==> config.mk <==
export PLATFORM = ihp-sg13g2
export DESIGN_NAME = uart_duplex_engine
export DESIGN_NICKNAME = d
export VERILOG_FILES = /design/src/rtl/uart_duplex_engine.sv
export SDC_FILE = /design/constraint.sdc
export NUM_CORES = 1
export LEC_CHECK = 0
export BUFFER_PORTS_ARGS = -buffer_cell sg13g2_buf_4
export CAP_MARGIN = 0
export CORE_ASPECT_RATIO = 1.25
export CORE_MARGIN = 22
export CORE_UTILIZATION = 55
export CTS_CLUSTER_SIZE = 8
export DETAILED_ROUTE_END_ITERATION = 10
export PLACE_DENSITY = 0.86
export SYNTH_ARGS = -nofsm -noshare
export SYNTH_HDL_FRONTEND = slang
export SYNTH_SLANG_ARGS = --single-unit
==> constraint.sdc <==
create_clock -name clock -period 2 [get_ports clock]
set_input_delay 0.1 -clock clock [delete_from_list [all_inputs] [get_ports clock]]
set_output_delay 0.1 -clock clock [all_outputs]
set_load 0.01 [all_outputs]
==> src/rtl/uart_duplex_engine.sv <==
// uart_duplex_engine: parametrised full-duplex UART with TX/RX FIFOs, serializer, deserializer and sticky errors.
// Define UART_LOOPBACK_EN to add the loopback port that routes the TX serializer back into the RX path.
module uart_duplex_engine #(
    parameter int DATA_W      = 8,
    parameter int TX_DEPTH    = 8,
    parameter int RX_DEPTH    = 8,
    parameter int SYNC_STAGES = 2
) (
    input  logic              clock,
    input  logic              reset_n,
`ifdef UART_LOOPBACK_EN
    input  logic              loopback,
`endif
    input  logic              wr_en,
    input  logic [DATA_W-1:0] wr_data,
    output logic              tx_full,
    output logic              tx_empty,
    input  logic              rd_en,
    output logic [DATA_W-1:0] rd_data,
    output logic              rx_empty,
    output logic              rx_full,
    input  logic [1:0]        parity_type,
    input  logic [15:0]       baud_div,
    input  logic              rxd,
    output logic              txd,
    output logic              tx_busy,
    output logic              tx_done,
    output logic              rx_busy,
    output logic              rx_done,
    output logic [2:0]        err,
    input  logic              err_clr
);
    localparam int TAW = $clog2(TX_DEPTH);
    localparam int RAW = $clog2(RX_DEPTH);
    localparam int BW  = $clog2(DATA_W);

    typedef enum logic [2:0] {T_IDLE, T_LOAD, T_START, T_DATA, T_PARITY, T_STOP} tx_state_t;
    typedef enum logic [2:0] {R_IDLE, R_START, R_DATA, R_PARITY, R_STOP} rx_state_t;

    tx_state_t         tx_state;
    rx_state_t         rx_state;
    logic [DATA_W-1:0] tx_mem [TX_DEPTH];
    logic [DATA_W-1:0] rx_mem [RX_DEPTH];
    logic [TAW-1:0]    tx_wp, tx_rp;
    logic [RAW-1:0]    rx_wp, rx_rp;
    logic [TAW:0]      tx_cnt;
    logic [RAW:0]      rx_cnt;
    logic              tx_w, tx_r, rx_push, rx_pop;
    logic [15:0]       bd_eff, tx_bd, tx_tick, rx_bd, rx_tick;
    logic [DATA_W-1:0] tx_sh, rx_sh;
    logic [BW-1:0]     tx_bit, rx_bit;
    logic              tx_par, tx_pen, tx_line, tx_end;
    logic [SYNC_STAGES-1:0] rx_sync;
    logic              rx_s, rx_prev, rx_in, rx_pen, rx_odd, rx_par, rx_end, rx_stop;
    logic [2:0]        err_set;

    assign bd_eff   = baud_div < 16'd4 ? 16'd4 : baud_div;
    assign tx_full  = tx_cnt == (TAW+1)'(TX_DEPTH);
    assign tx_empty = tx_cnt == '0;
    assign rx_full  = rx_cnt == (RAW+1)'(RX_DEPTH);
    assign rx_empty = rx_cnt == '0;
    assign tx_w     = wr_en && !tx_full;
    assign tx_r     = tx_state == T_LOAD && !tx_empty;
    assign rx_pop   = rd_en && !rx_empty;
    assign rd_data  = rx_empty ? '0 : rx_mem[rx_rp];
    assign tx_busy  = tx_state != T_IDLE;
    assign rx_busy  = rx_state != R_IDLE;
    assign tx_end   = tx_tick == tx_bd - 16'd1;
    assign rx_end   = rx_tick == rx_bd - 16'd1;
    assign rx_s     = rx_sync[SYNC_STAGES-1];
    assign rx_stop  = rx_state == R_STOP && rx_end;
    assign rx_push  = rx_stop && rx_s && !rx_full;
    assign err_set  = {rx_stop && rx_s && rx_full, rx_stop && !rx_s,
                       rx_stop && rx_s && rx_pen && (rx_par != (^rx_sh ^ rx_odd))};

`ifdef UART_LOOPBACK_EN
    logic lb_q;
    // Loopback only switches while both directions are idle so no frame is ever split.
    always_ff @(posedge clock or negedge reset_n)
        if (!reset_n) lb_q <= 1'b0;
        else if (tx_state == T_IDLE && rx_state == R_IDLE) lb_q <= loopback;
    assign rx_in = lb_q ? tx_line : rxd;
    assign txd   = tx_line | lb_q;
`else
    assign rx_in = rxd;
    assign txd   = tx_line;
`endif

    always_ff @(posedge clock) begin
        if (tx_w) tx_mem[tx_wp] <= wr_data;
        if (rx_push) rx_mem[rx_wp] <= rx_sh;
    end

    always_ff @(posedge clock or negedge reset_n)
        if (!reset_n) begin
            tx_wp  <= '0;
            tx_rp  <= '0;
            tx_cnt <= '0;
            rx_wp  <= '0;
            rx_rp  <= '0;
            rx_cnt <= '0;
        end else begin
            if (tx_w) tx_wp <= tx_wp + TAW'(1);
            if (tx_r) tx_rp <= tx_rp + TAW'(1);
            if (rx_push) rx_wp <= rx_wp + RAW'(1);
            if (rx_pop) rx_rp <= rx_rp + RAW'(1);
            tx_cnt <= tx_cnt + (TAW+1)'(tx_w) - (TAW+1)'(tx_r);
            rx_cnt <= rx_cnt + (RAW+1)'(rx_push) - (RAW+1)'(rx_pop);
        end

    // txd is registered from the transition, so the line changes on the same edge as the state.
    always_ff @(posedge clock or negedge reset_n)
        if (!reset_n) begin
            tx_state <= T_IDLE;
            tx_line  <= 1'b1;
            tx_done  <= 1'b0;
            tx_tick  <= '0;
            tx_bd    <= 16'd4;
            tx_sh    <= '0;
            tx_bit   <= '0;
            tx_par   <= 1'b0;
            tx_pen   <= 1'b0;
        end else begin
            tx_done <= tx_state == T_STOP && tx_tick == tx_bd - 16'd2;
            tx_tick <= tx_end || tx_state inside {T_IDLE, T_LOAD} ? '0 : tx_tick + 16'd1;
            case (tx_state)
                T_IDLE: if (!tx_empty) tx_state <= T_LOAD;
                T_LOAD: begin
                    tx_sh    <= tx_mem[tx_rp];
                    tx_par   <= ^tx_mem[tx_rp] ^ (parity_type == 2'b01);
                    tx_pen   <= parity_type == 2'b01 || parity_type == 2'b10;
                    tx_bd    <= bd_eff;
                    tx_line  <= 1'b0;
                    tx_state <= T_START;
                end
                T_START: if (tx_end) begin
                    tx_line  <= tx_sh[0];
                    tx_bit   <= '0;
                    tx_state <= T_DATA;
                end
                T_DATA: if (tx_end) begin
                    tx_sh  <= tx_sh >> 1;
                    tx_bit <= tx_bit + BW'(1);
                    if (tx_bit == BW'(DATA_W - 1)) begin
                        tx_line  <= tx_pen ? tx_par : 1'b1;
                        tx_state <= tx_pen ? T_PARITY : T_STOP;
                    end else tx_line <= tx_sh[1];
                end
                T_PARITY: if (tx_end) begin
                    tx_line  <= 1'b1;
                    tx_state <= T_STOP;
                end
                T_STOP: if (tx_end) tx_state <= tx_empty ? T_IDLE : T_LOAD;
                default: tx_state <= T_IDLE;
            endcase
        end

    always_ff @(posedge clock or negedge reset_n)
        if (!reset_n) begin
            rx_state <= R_IDLE;
            rx_sync  <= '1;
            rx_prev  <= 1'b1;
            rx_tick  <= '0;
            rx_bd    <= 16'd4;
            rx_sh    <= '0;
            rx_bit   <= '0;
            rx_pen   <= 1'b0;
            rx_odd   <= 1'b0;
            rx_par   <= 1'b0;
            rx_done  <= 1'b0;
            err      <= '0;
        end else begin
            rx_sync <= {rx_sync[SYNC_STAGES-2:0], rx_in};
            rx_prev <= rx_s;
            rx_done <= rx_stop;
            err     <= (err_clr ? 3'b000 : err) | err_set;
            rx_tick <= rx_end || rx_state == R_IDLE ? '0 : rx_tick + 16'd1;
            case (rx_state)
                R_IDLE: if (rx_prev && !rx_s) begin
                    rx_bd    <= bd_eff;
                    rx_pen   <= parity_type == 2'b01 || parity_type == 2'b10;
                    rx_odd   <= parity_type == 2'b01;
                    rx_state <= R_START;
                end
                // Half-bit check rejects glitches and aligns later samples to bit centres.
                R_START: if (rx_tick == (rx_bd >> 1) - 16'd1) begin
                    rx_tick  <= '0;
                    rx_bit   <= '0;
                    rx_state <= rx_s ? R_IDLE : R_DATA;
                end
                R_DATA: if (rx_end) begin
                    rx_sh  <= {rx_s, rx_sh[DATA_W-1:1]};
                    rx_bit <= rx_bit + BW'(1);
                    if (rx_bit == BW'(DATA_W - 1)) rx_state <= rx_pen ? R_PARITY : R_STOP;
                end
                R_PARITY: if (rx_end) begin
                    rx_par   <= rx_s;
                    rx_state <= R_STOP;
                end
                R_STOP: if (rx_end) rx_state <= R_IDLE;
                default: rx_state <= R_IDLE;
            endcase
        end
endmodule

==> results.toml, run 1 <==
[grt]
grt_max_degree = 9
grt_pass1_wl_um = 71700
antenna_found_initial = 0
grtUsageTotal_pct = 8.92
grt_overflow = 0
grt_pass1_vias = 10300

[synth]
synth.avg_cell_area_um2 = 19.2
yosys.area_share.simple_pct = 16.5
synth_xor_xnor_area_share_pct = 5.77
ys_warn_count = 1
ys_seq_area_share_pct = 48.5
synthFlopType = "dfrbpq_1"
synth.area.mux_share_pct = 19.2
synthCells = 1338
synth_cell_type_count = 36
synth-seq-cells = 254
synth_comb_area_leader = "multiplexers"
synth_compound_area_share_pct = 4.44
syn_area_um2 = 25700

[critical_path]
cp_data_arrival_time_ns = 2.20
cp_top_family = "simple AND/OR/NAND/NOR gates"
reg2reg_slack_ns = -0.04
slowest_stage = "or4_1"
r2r_cells = 10
endpoint = "rx_mem[4][4]"
critPathMaxFanout = 8
worstPathCellList = "or2_1, or4_1, buf_1, nor4_1, nor3_1, a22oi_1, nand3_1, nor4_2, buf_8, mux2_1"
crit_required_ns = 2.17
cpPeakStageDelay_ns = 0.27
rr_endpoint = "rx_mem[4][4]"
crit_type = "reg2reg"
regToRegStartpoint = "rx_bd[3]"
cp-start-kind = "flip-flop"
cp_num_cells = 10
crit_path_end_kind = "flip-flop"
path_buf_inv = 2
cp-startpoint = "rx_bd[3]"

[place]
hpwl_um = 33400
gp_congestion = 0.475
portBuffers = 51

[floorplan]
nWellTaps = 0
num_rows = 63
die_w_um = 237
io_pins = 52
die_h_um = 285
die-area_um2 = 67700
core_area_um2 = 46000
initial_core_util_pct = 55.8

[timing]
slew_violations = 0
clock_skew_ns = 0.00835
hold_violations = 0
slew_headroom_pct = 74.2
rsz0062_at_grt = "yes"
period_minus_slack_ns = 2.04
whs_ns = 0.0330
period_share_pct = 102
tightest_slew_ns = 0.648
fin_ws_ns = -0.0373
final-setup-viol-count = 8
max_freq_mhz = 491
drv_fanout = 0

[detailed_routing]
ant_nets = 0
drtIter0Drc = 712
vias = 10500
vias_per_cell = 6.59
drc = 0
first_pass_iters = 5
routedWlPerCell_um = 28.8
wl_um = 45900

[worst_hold_path]
hold_path.class = "in2reg"

[cts]
clk_latency_ns = 0.29
htreeDepth = 3
cts-root-buf = "buf_8"
path_clk_slew_ns = 0.02
cts_tree = "built"
numCtsBuffers = 41
cts.sinks = 254
cts_buffer_depth = 3

[power]
report.power.total_w = 0.0168
peakVddDrop_v = 0.00509
power.leakage_nw = 1260
pwr_density_cell_nw_per_um2 = 571

[job]
drv_cap = 0

[layout]
final_common_cell = "dfrbpq_1"
antenna_cells = 0
nNetsFinal = 1626
syn2layout_area_growth_pct = 14.9
drive_above_1_share_pct = 9.17
mostFrequentLayoutCells = "252 x dfrbpq_1, 213 x mux2_1, 128 x buf_1, 128 x tiehi, 80 x nand2_1"

[status]
outcome = "finished, violations left"
violations = "negative setup slack"
-- sequential cells by signal, indices dropped and copies added (netlist names), 4 cells and up --
signal and count:
tx_sh 8, tx_cnt 4, tx_bd 16, rx_sh 8, tx_tick 16, rx_tick 16, rx_bd 16, tx_mem 64
rx_cnt 4, rx_mem 64
-- what timing repair did --
| action | CTS | global route |
|---|---|---|
| setup buffers | 1 | 22 |
| resized for setup | 3 | 24 |
| endpoints found under the hold margin | 30 | 3 |
| hold buffers | 17 | 3 |
| pin swaps | 1 | 26 |
| setup endpoints to repair | 24 | 102 |
-- cells by family (layout without fill, tap and decap cells) --
kind of cell / after synthesis / in the layout
AO/OA/AOI/OAI: 109 / 109
XOR/XNOR: 102 / 102
other: 1 / 128
buffers and inverters: 176 / 304
AND/OR/NAND/NOR: 455 / 455
multiplexers: 241 / 241
flip-flops: 254 / 254
-- stage by stage --
| stage | setup slack (ns) | area (um2) | instances | utilization, % | TNS (ns) |
|---|---|---|---|---|---|
| floorplan | 0.151 | 26600 | 1465 | - | 0 |
| global placement | 0.0689 | 27100 | 1508 | 59.1 | 0 |
| detailed placement | -0.0482 | 27100 | 1508 | 59.1 | -0.403 |
| CTS | 0.00464 | 29100 | 1568 | 63.4 | 0 |
| global route | -0.0799 | 29500 | 1593 | 64.1 | -2.49 |
| finish | -0.0373 | 29500 | 1593 | 64.1 | -0.211 |
-- synth_stat cells, types with 16 or more instances --
| library cell | number | share of area (%) |
|---|---|---|
| buf_2 | 18 | 0.64 |
| buf_1 | 109 | 3.1 |
| nand2b_1 | 41 | 1.4 |
| mux4_1 | 28 | 4.2 |
| nand3_1 | 38 | 1.3 |
| nor2b_1 | 30 | 1.1 |
| nor4_1 | 29 | 1.2 |
| o21ai_1 | 33 | 1.2 |
| nand2_1 | 80 | 2.3 |
| a22oi_1 | 19 | 0.80 |
| xor2_1 | 34 | 1.9 |
| nand4_1 | 28 | 1.2 |
| dfrbpq_1 | 254 | 48 |
| xnor2_1 | 68 | 3.8 |
| nor2_1 | 71 | 2.0 |
| a221oi_1 | 16 | 0.91 |
| nor3_1 | 44 | 1.6 |
| a21oi_1 | 33 | 1.2 |
| mux2_1 | 213 | 15 |
| and2_1 | 28 | 0.99 |
| inv_1 | 32 | 0.68 |
-- where the power goes --
part	total, W	switching, W	internal [W]
Sequential	0.00894	0.000618	0.00832
Combinational	0.00381	0.00163	0.00219
Clock	0.00408	0.00143	0.00265
Total	0.0168	0.00367	0.0132
-- routing by layer --
metal	part of all wire, %	GRT usage, %	wire (um)	vias to the layer above
Metal5	0	0	0	-
Metal4	5.1	0.181	2330	0
Metal3	37	11.6	17100	413
Metal2	58	25.3	26600	4791
Metal1	-	-	-	5288
-- final cells by class --
type | count | area [um2]
fill | 2057 | 16500
timing repair buffer | 230 | 2410
clock inverter | 1 | 7.26
inverter | 32 | 174
tie | 128 | 929
sequential | 254 | 12400
multi-input combinational | 907 | 11800
clock buffer | 41 | 1660
-- worst min path at each step --
stage	startpoint	cells past startpoint	to	slack, ns
after floorplan	rxd	1	rx_sync[0]	0.15
final	wr_data[1]	2	tx_mem[5][1]	0.03
after detailed placement	rx_sync[0]	0	rx_sync[1]	0.19
after global routing	baud_div[15]	2	rx_bd[15]	0.005
after global placement	rx_sync[0]	0	rx_sync[1]	0.19
after CTS	wr_data[1]	2	tx_mem[5][1]	0.001
Power figures use the tool's default switching activity.
==> inputs of run 2 (changes only) <==
Settings changed: SETUP_SLACK_MARGIN set to 0.02.
==> results.toml, run 2 (synthesized netlist as in run 1, its figures left out) <==
[job]
drv_cap = 0

[floorplan]
die-area_um2 = 67700
initial_core_util_pct = 55.8
num_rows = 63
core_area_um2 = 46000
die_w_um = 237
nWellTaps = 0
die_h_um = 285
io_pins = 52

[detailed_routing]
vias_per_cell = 6.58
drtIter0Drc = 724
routedWlPerCell_um = 28.8
ant_nets = 0
drc = 0
vias = 10500
wl_um = 46000
first_pass_iters = 5

[critical_path]
crit_path_end_kind = "flip-flop"
critPathMaxFanout = 8
cpPeakStageDelay_ns = 0.26
crit_required_ns = 2.17
cp_data_arrival_time_ns = 2.19
worstPathCellList = "or2_1, or4_1, buf_1, nor4_1, nor3_1, a22oi_1, nand3_1, nor4_2, buf_8, mux2_1"
cp-start-kind = "flip-flop"
slowest_stage = "or4_1"
cp-startpoint = "rx_bd[3]"
cp_top_family = "simple AND/OR/NAND/NOR gates"
regToRegStartpoint = "rx_bd[3]"
crit_type = "reg2reg"
path_buf_inv = 2

[place]
portBuffers = 51
hpwl_um = 33400
gp_congestion = 0.475
placedCellCount = 1508

[timing]
period_minus_slack_ns = 2.03
tightest_slew_ns = 0.619
hold_violations = 0
max_freq_mhz = 493
slew_headroom_pct = 75.3
drv_fanout = 0
slew_violations = 0
rsz0062_at_grt = "yes"
final-setup-viol-count = 10
fin_ws_ns = -0.0285
period_share_pct = 101
clock_skew_ns = 0.0105

[worst_hold_path]
hold_path.class = "in2reg"
hp-start = "wr_data[1]"

[grt]
grtUsageTotal_pct = 8.92
grt_overflow = 0
grt_pass1_wl_um = 71700
grt_pass1_vias = 10300
grt_max_degree = 9
antenna_found_initial = 0

[layout]
nNetsFinal = 1630
syn2layout_area_growth_pct = 15.0
drive_above_1_share_pct = 9.64
reg_top3 = "rx_mem x64, tx_mem x64"
antenna_cells = 0
mostFrequentLayoutCells = "250 x dfrbpq_1, 213 x mux2_1, 128 x buf_1, 128 x tiehi, 80 x nand2_1"
stdcell_count = 1597
fin_util_pct = 64.2
final_common_cell = "dfrbpq_1"

[cts]
cts_tree = "built"
path_clk_slew_ns = 0.03
clk_latency_ns = 0.29
cts-root-buf = "buf_8"
numCtsBuffers = 41
htreeDepth = 3
cts_buffer_depth = 3
cts.sinks = 254

[power]
pwr_density_cell_nw_per_um2 = 571
peakVddDrop_v = 0.00509
power.leakage_nw = 1250

[status]
violations = "negative setup slack"
outcome = "finished, violations left"
[run 2: changes by cell type in the layout (fill, tap and decap cells not counted)]
cell / delta
buf_4: -1
buf_2: +6
nor4_1: -1
nand2b_1: -1
buf_8: -1
nor4_2: +1
nand2b_2: +1
dfrbpq_1: -2
dfrbpq_2: +2
[run 2: metal layers]
layer	up-vias	GRT usage, %	wire length [um]
Metal1	5296	-	-
Metal2	4812	25.3	26500
Metal3	403	11.6	17100
Metal4	4	0.181	2370
Metal5	-	0	21
[run 2: layout make-up]
cell class	instances	area, um2
Timing Repair Buffer	234	2430
Fill cell	2054	16400
Clock inverter	1	7.26
Tie cell	128	929
Multi-Input combinational cell	907	11900
Sequential cell	254	12500
Inverter	32	174
Clock buffer	41	1660
[run 2: per-stage QoR]
step                hold WS [ns]  power (W)  worst slack, ns  setup TNS (ns)  instance area, um2
floorplan                  0.151     0.0119            0.151               0               26600
global placement           0.188     0.0125           0.0689               0               27100
detailed placement         0.188     0.0127          -0.0482          -0.403               27100
CTS                      0.00110     0.0168           0.0190               0               29100
global route             0.00454     0.0174          -0.0874           -2.17               29500
finish                    0.0346     0.0169          -0.0285          -0.142               29500
[run 2: where the power goes]
group / switching (W) / internal, W / total [W]
Clock: 0.00143 / 0.00265 / 0.00409
Sequential: 0.000620 / 0.00833 / 0.00895
Combinational: 0.00163 / 0.00219 / 0.00382
Total: 0.00368 / 0.0132 / 0.0169
[run 2: path summary, 6_finish.rpt]
kind,endpoint,slack (ns),cells after the start
setup reg to reg,rx_mem[4][4],-0.03,10
hold / removal,tx_mem[7][1],0.03,2
setup / recovery,rx_mem[4][4],-0.03,10
hold reg to reg,rx_sync[1],0.19,0
min in group asynchronous,tx_bd[10],0.18,2
max in group asynchronous,rx_wp[1],1.34,4
[run 2: repair_timing]
item | 4_1_cts | 5_1_grt
setup buffers | 1 | 26
pin swaps | 3 | 28
gates resized for setup | 4 | 31
endpoints found under the hold margin | 30 | 3
hold buffers | 17 | 3
endpoints found under the setup margin | 42 | 108
==> inputs of run 3 (changes only) <==
Settings changed: ABC_AREA set to 1, CORE_ASPECT_RATIO 1.25 to unset, PLACE_DENSITY 0.86 to 0.87.
==> results.toml, run 3 <==
[cts]
clk_latency_ns = 0.29
cts_tree = "built"
cts.sinks = 254
numCtsBuffers = 41
path_clk_slew_ns = 0.02
cts_buffer_depth = 3
htreeDepth = 3
cts-root-buf = "buf_8"

[timing]
period_minus_slack_ns = 2.59
whs_ns = 0.0322
tightest_slew_ns = 0.494
slew_violations = 0
fin_ws_ns = -0.588
drv_fanout = 0
rsz0062_at_grt = "yes"
clock_skew_ns = 0.0110
slew_headroom_pct = 80.3
period_share_pct = 129
hold_violations = 0
final-setup-viol-count = 135
max_freq_mhz = 386

[place]
hpwl_um = 33700
gp_congestion = 0.513
portBuffers = 51
place_ws_ns = -0.329

[synth]
yosys.area_share.simple_pct = 23.2
yosys.area.top_type_share_pct = 50.9
synthFlopType = "dfrbpq_1"
yosysMostFrequentCell = "nand2_1"
synth.area.mux_share_pct = 0.0742
synth.avg_cell_area_um2 = 15.1
synth_common_cells = "305 x nand2_1, 254 x dfrbpq_1, 180 x o21ai_1"
synth_top_cell_by_area = "dfrbpq_1"
synthCells = 1619
ys_seq_area_share_pct = 50.9
synth_cell_type_count = 33
synth_compound_area_share_pct = 11.8
ys_warn_count = 1
synth_comb_area_leader = "simple AND/OR/NAND/NOR gates"
synthTopCellsByArea = "dfrbpq_1 51%, nand2_1 9.1%, o21ai_1 6.7%, xnor2_1 5.6%, nor2_1 3.9%"
synth_xor_xnor_area_share_pct = 6.53
syn_area_um2 = 24500
synth-seq-cells = 254

[critical_path]
critPathMaxFanout = 8
worstPathCellList = "inv_2, nand3_1, nor2_2, buf_2, nand4_1, nor3_2, nand3_1, nand2_2, xnor2_1, nand2_1, nor2_2, nand4_1, nor2_2, nand3_1, nor2_2, buf_1, nand4_1, buf_4, buf_8, nand2_1, o21ai_1"
endpoint = "rx_mem[1][5]"
crit_required_ns = 2.15
slowest_stage = "dfrbpq_2"
crit_path_end_kind = "flip-flop"
reg2reg_slack_ns = -0.59
cp-startpoint = "rx_bd[1]"
crit_top_cell = "nor2_2"
cp_data_arrival_time_ns = 2.74
cpPeakStageDelay_ns = 0.20
rr_endpoint = "rx_mem[1][5]"
crit_type = "reg2reg"
r2r_cells = 21
cp-start-kind = "flip-flop"
regToRegStartpoint = "rx_bd[1]"

[detailed_routing]
drc = 0
routedWlPerCell_um = 23.5
ant_nets = 0
first_pass_iters = 5
vias = 12400
drtIter0Drc = 889
wl_um = 48600
vias_per_cell = 6.02

[floorplan]
core_area_um2 = 43800
io_pins = 52
die-area_um2 = 65000
nWellTaps = 0
die_w_um = 255
num_rows = 55
die_h_um = 255
initial_core_util_pct = 55.8

[grt]
grt_util_metal4_pct = 0.357
use_metal3_pct = 13.2
antenna_found_initial = 0
grt.busiest_layer = "Metal2"
grt_pass1_wl_um = 75200
grt_overflow = 0
grtUsageTotal_pct = 9.49
grt_pass1_vias = 11900
grt_util_metal2_pct = 25.8
grt_max_degree = 9

[power]
power.internal_w = 0.0140
pwr_density_cell_nw_per_um2 = 644
combPwrFrac_pct = 31.3
power.leakage_nw = 1070
peakVddDrop_v = 0.00694
p_clk_share_pct = 20.7
power.switching_w = 0.00565
switching_share_pct = 28.7
power_frac_seq_pct = 47.9

[layout]
final_common_cell = "dfrbpq_1"
antenna_cells = 0
syn2layout_area_growth_pct = 25.0
nNetsFinal = 2099
mostFrequentLayoutCells = "249 x dfrbpq_1, 248 x nand2_1, 224 x buf_1"
fin_util_pct = 69.8
reg_top3 = "rx_mem x64, tx_mem x64"
drive_above_1_share_pct = 15.2

[worst_hold_path]
hold_path.class = "in2async"

[status]
violations = "negative setup slack"
outcome = "finished, violations left"

[job]
drv_cap = 0
run 3: cell count changes after synthesis, moves of 62 or more:
cell     change
a21oi_1     +72
inv_1      +133
mux2_1     -212
nand2_1    +225
nor2_1      +62
o21ai_1    +147
run 3: worst min path at each step:
stage,from,end,slack (ns),cells past startpoint
after floorplan,rxd,rx_sync[0],0.15,1
after global routing,reset_n,tx_tick[11],0.003,1
after global placement,rx_sync[0],rx_sync[1],0.20,0
after CTS,baud_div[9],tx_bd[9],0.0006,3
final,reset_n,tx_tick[11],0.03,1
after detailed placement,rx_sync[0],rx_sync[1],0.20,0
run 3: cell families after synthesis:
group | Yosys count
DFF | 254
xor gates and xnor gates | 110
AOI/OAI and AO/OA | 311
buffers and inverters | 246
muxes | 1
other | 1
and+or+nand+nor | 696
run 3: per-stage QoR:
stage,instances,TNS [ns],total power (W),cell area (um2)
after floorplan,1746,-12.00,0.0132,25600
after global placement,1938,-12.87,0.0146,27200
after detailed placement,1938,-23.40,0.0149,27200
after CTS,2040,-19.84,0.0192,29800
after global routing,2066,-69.42,0.0206,30600
final,2066,-46.39,0.0197,30600
run 3: repair_timing:
action                     CTS  global route
setup endpoints to repair  132           138
pin swaps                   28            31
cloned                       0             0
setup buffers               53            31
hold buffers                12             1
resized for setup           78            87
hold endpoints to repair    21             1
run 3: routing by layer:
layer / vias to the layer above / routed length, um
Metal3: 523 / 18700
Metal1: 6251 / -
Metal2: 5661 / 26900
Metal4: 4 / 3030
Metal5: - / 30
run 3: worst max-delay path: cells and delay by family (launching register included):
kind,cells,cell delay [ns]
AO/OA/AOI/OAI,1,0.07
flip-flops,1,0.20
buffers and inverters,5,0.48
AND/OR/NAND/NOR,14,1.62
XOR/XNOR,1,0.09
run 3: layout make-up:
type / count / area [um2]
fill: 1840 / 13200
sequential: 254 / 12500
multi-input combinational: 1118 / 10800
timing repair buffer: 356 / 3790
clock buffer: 41 / 1660
inverter: 168 / 969
tie: 128 / 929
clock inverter: 1 / 7.26
run 3: power groups by stage:
stage | clock network, W | registers [W] | logic, W
after CTS | 0.00411 | 0.00940 | 0.00570
after global placement | 0 | 0.00938 | 0.00517
after global routing | 0.00428 | 0.00953 | 0.00682
after detailed placement | 0 | 0.00943 | 0.00545
after floorplan | 0 | 0.00919 | 0.00400
final | 0.00408 | 0.00943 | 0.00616
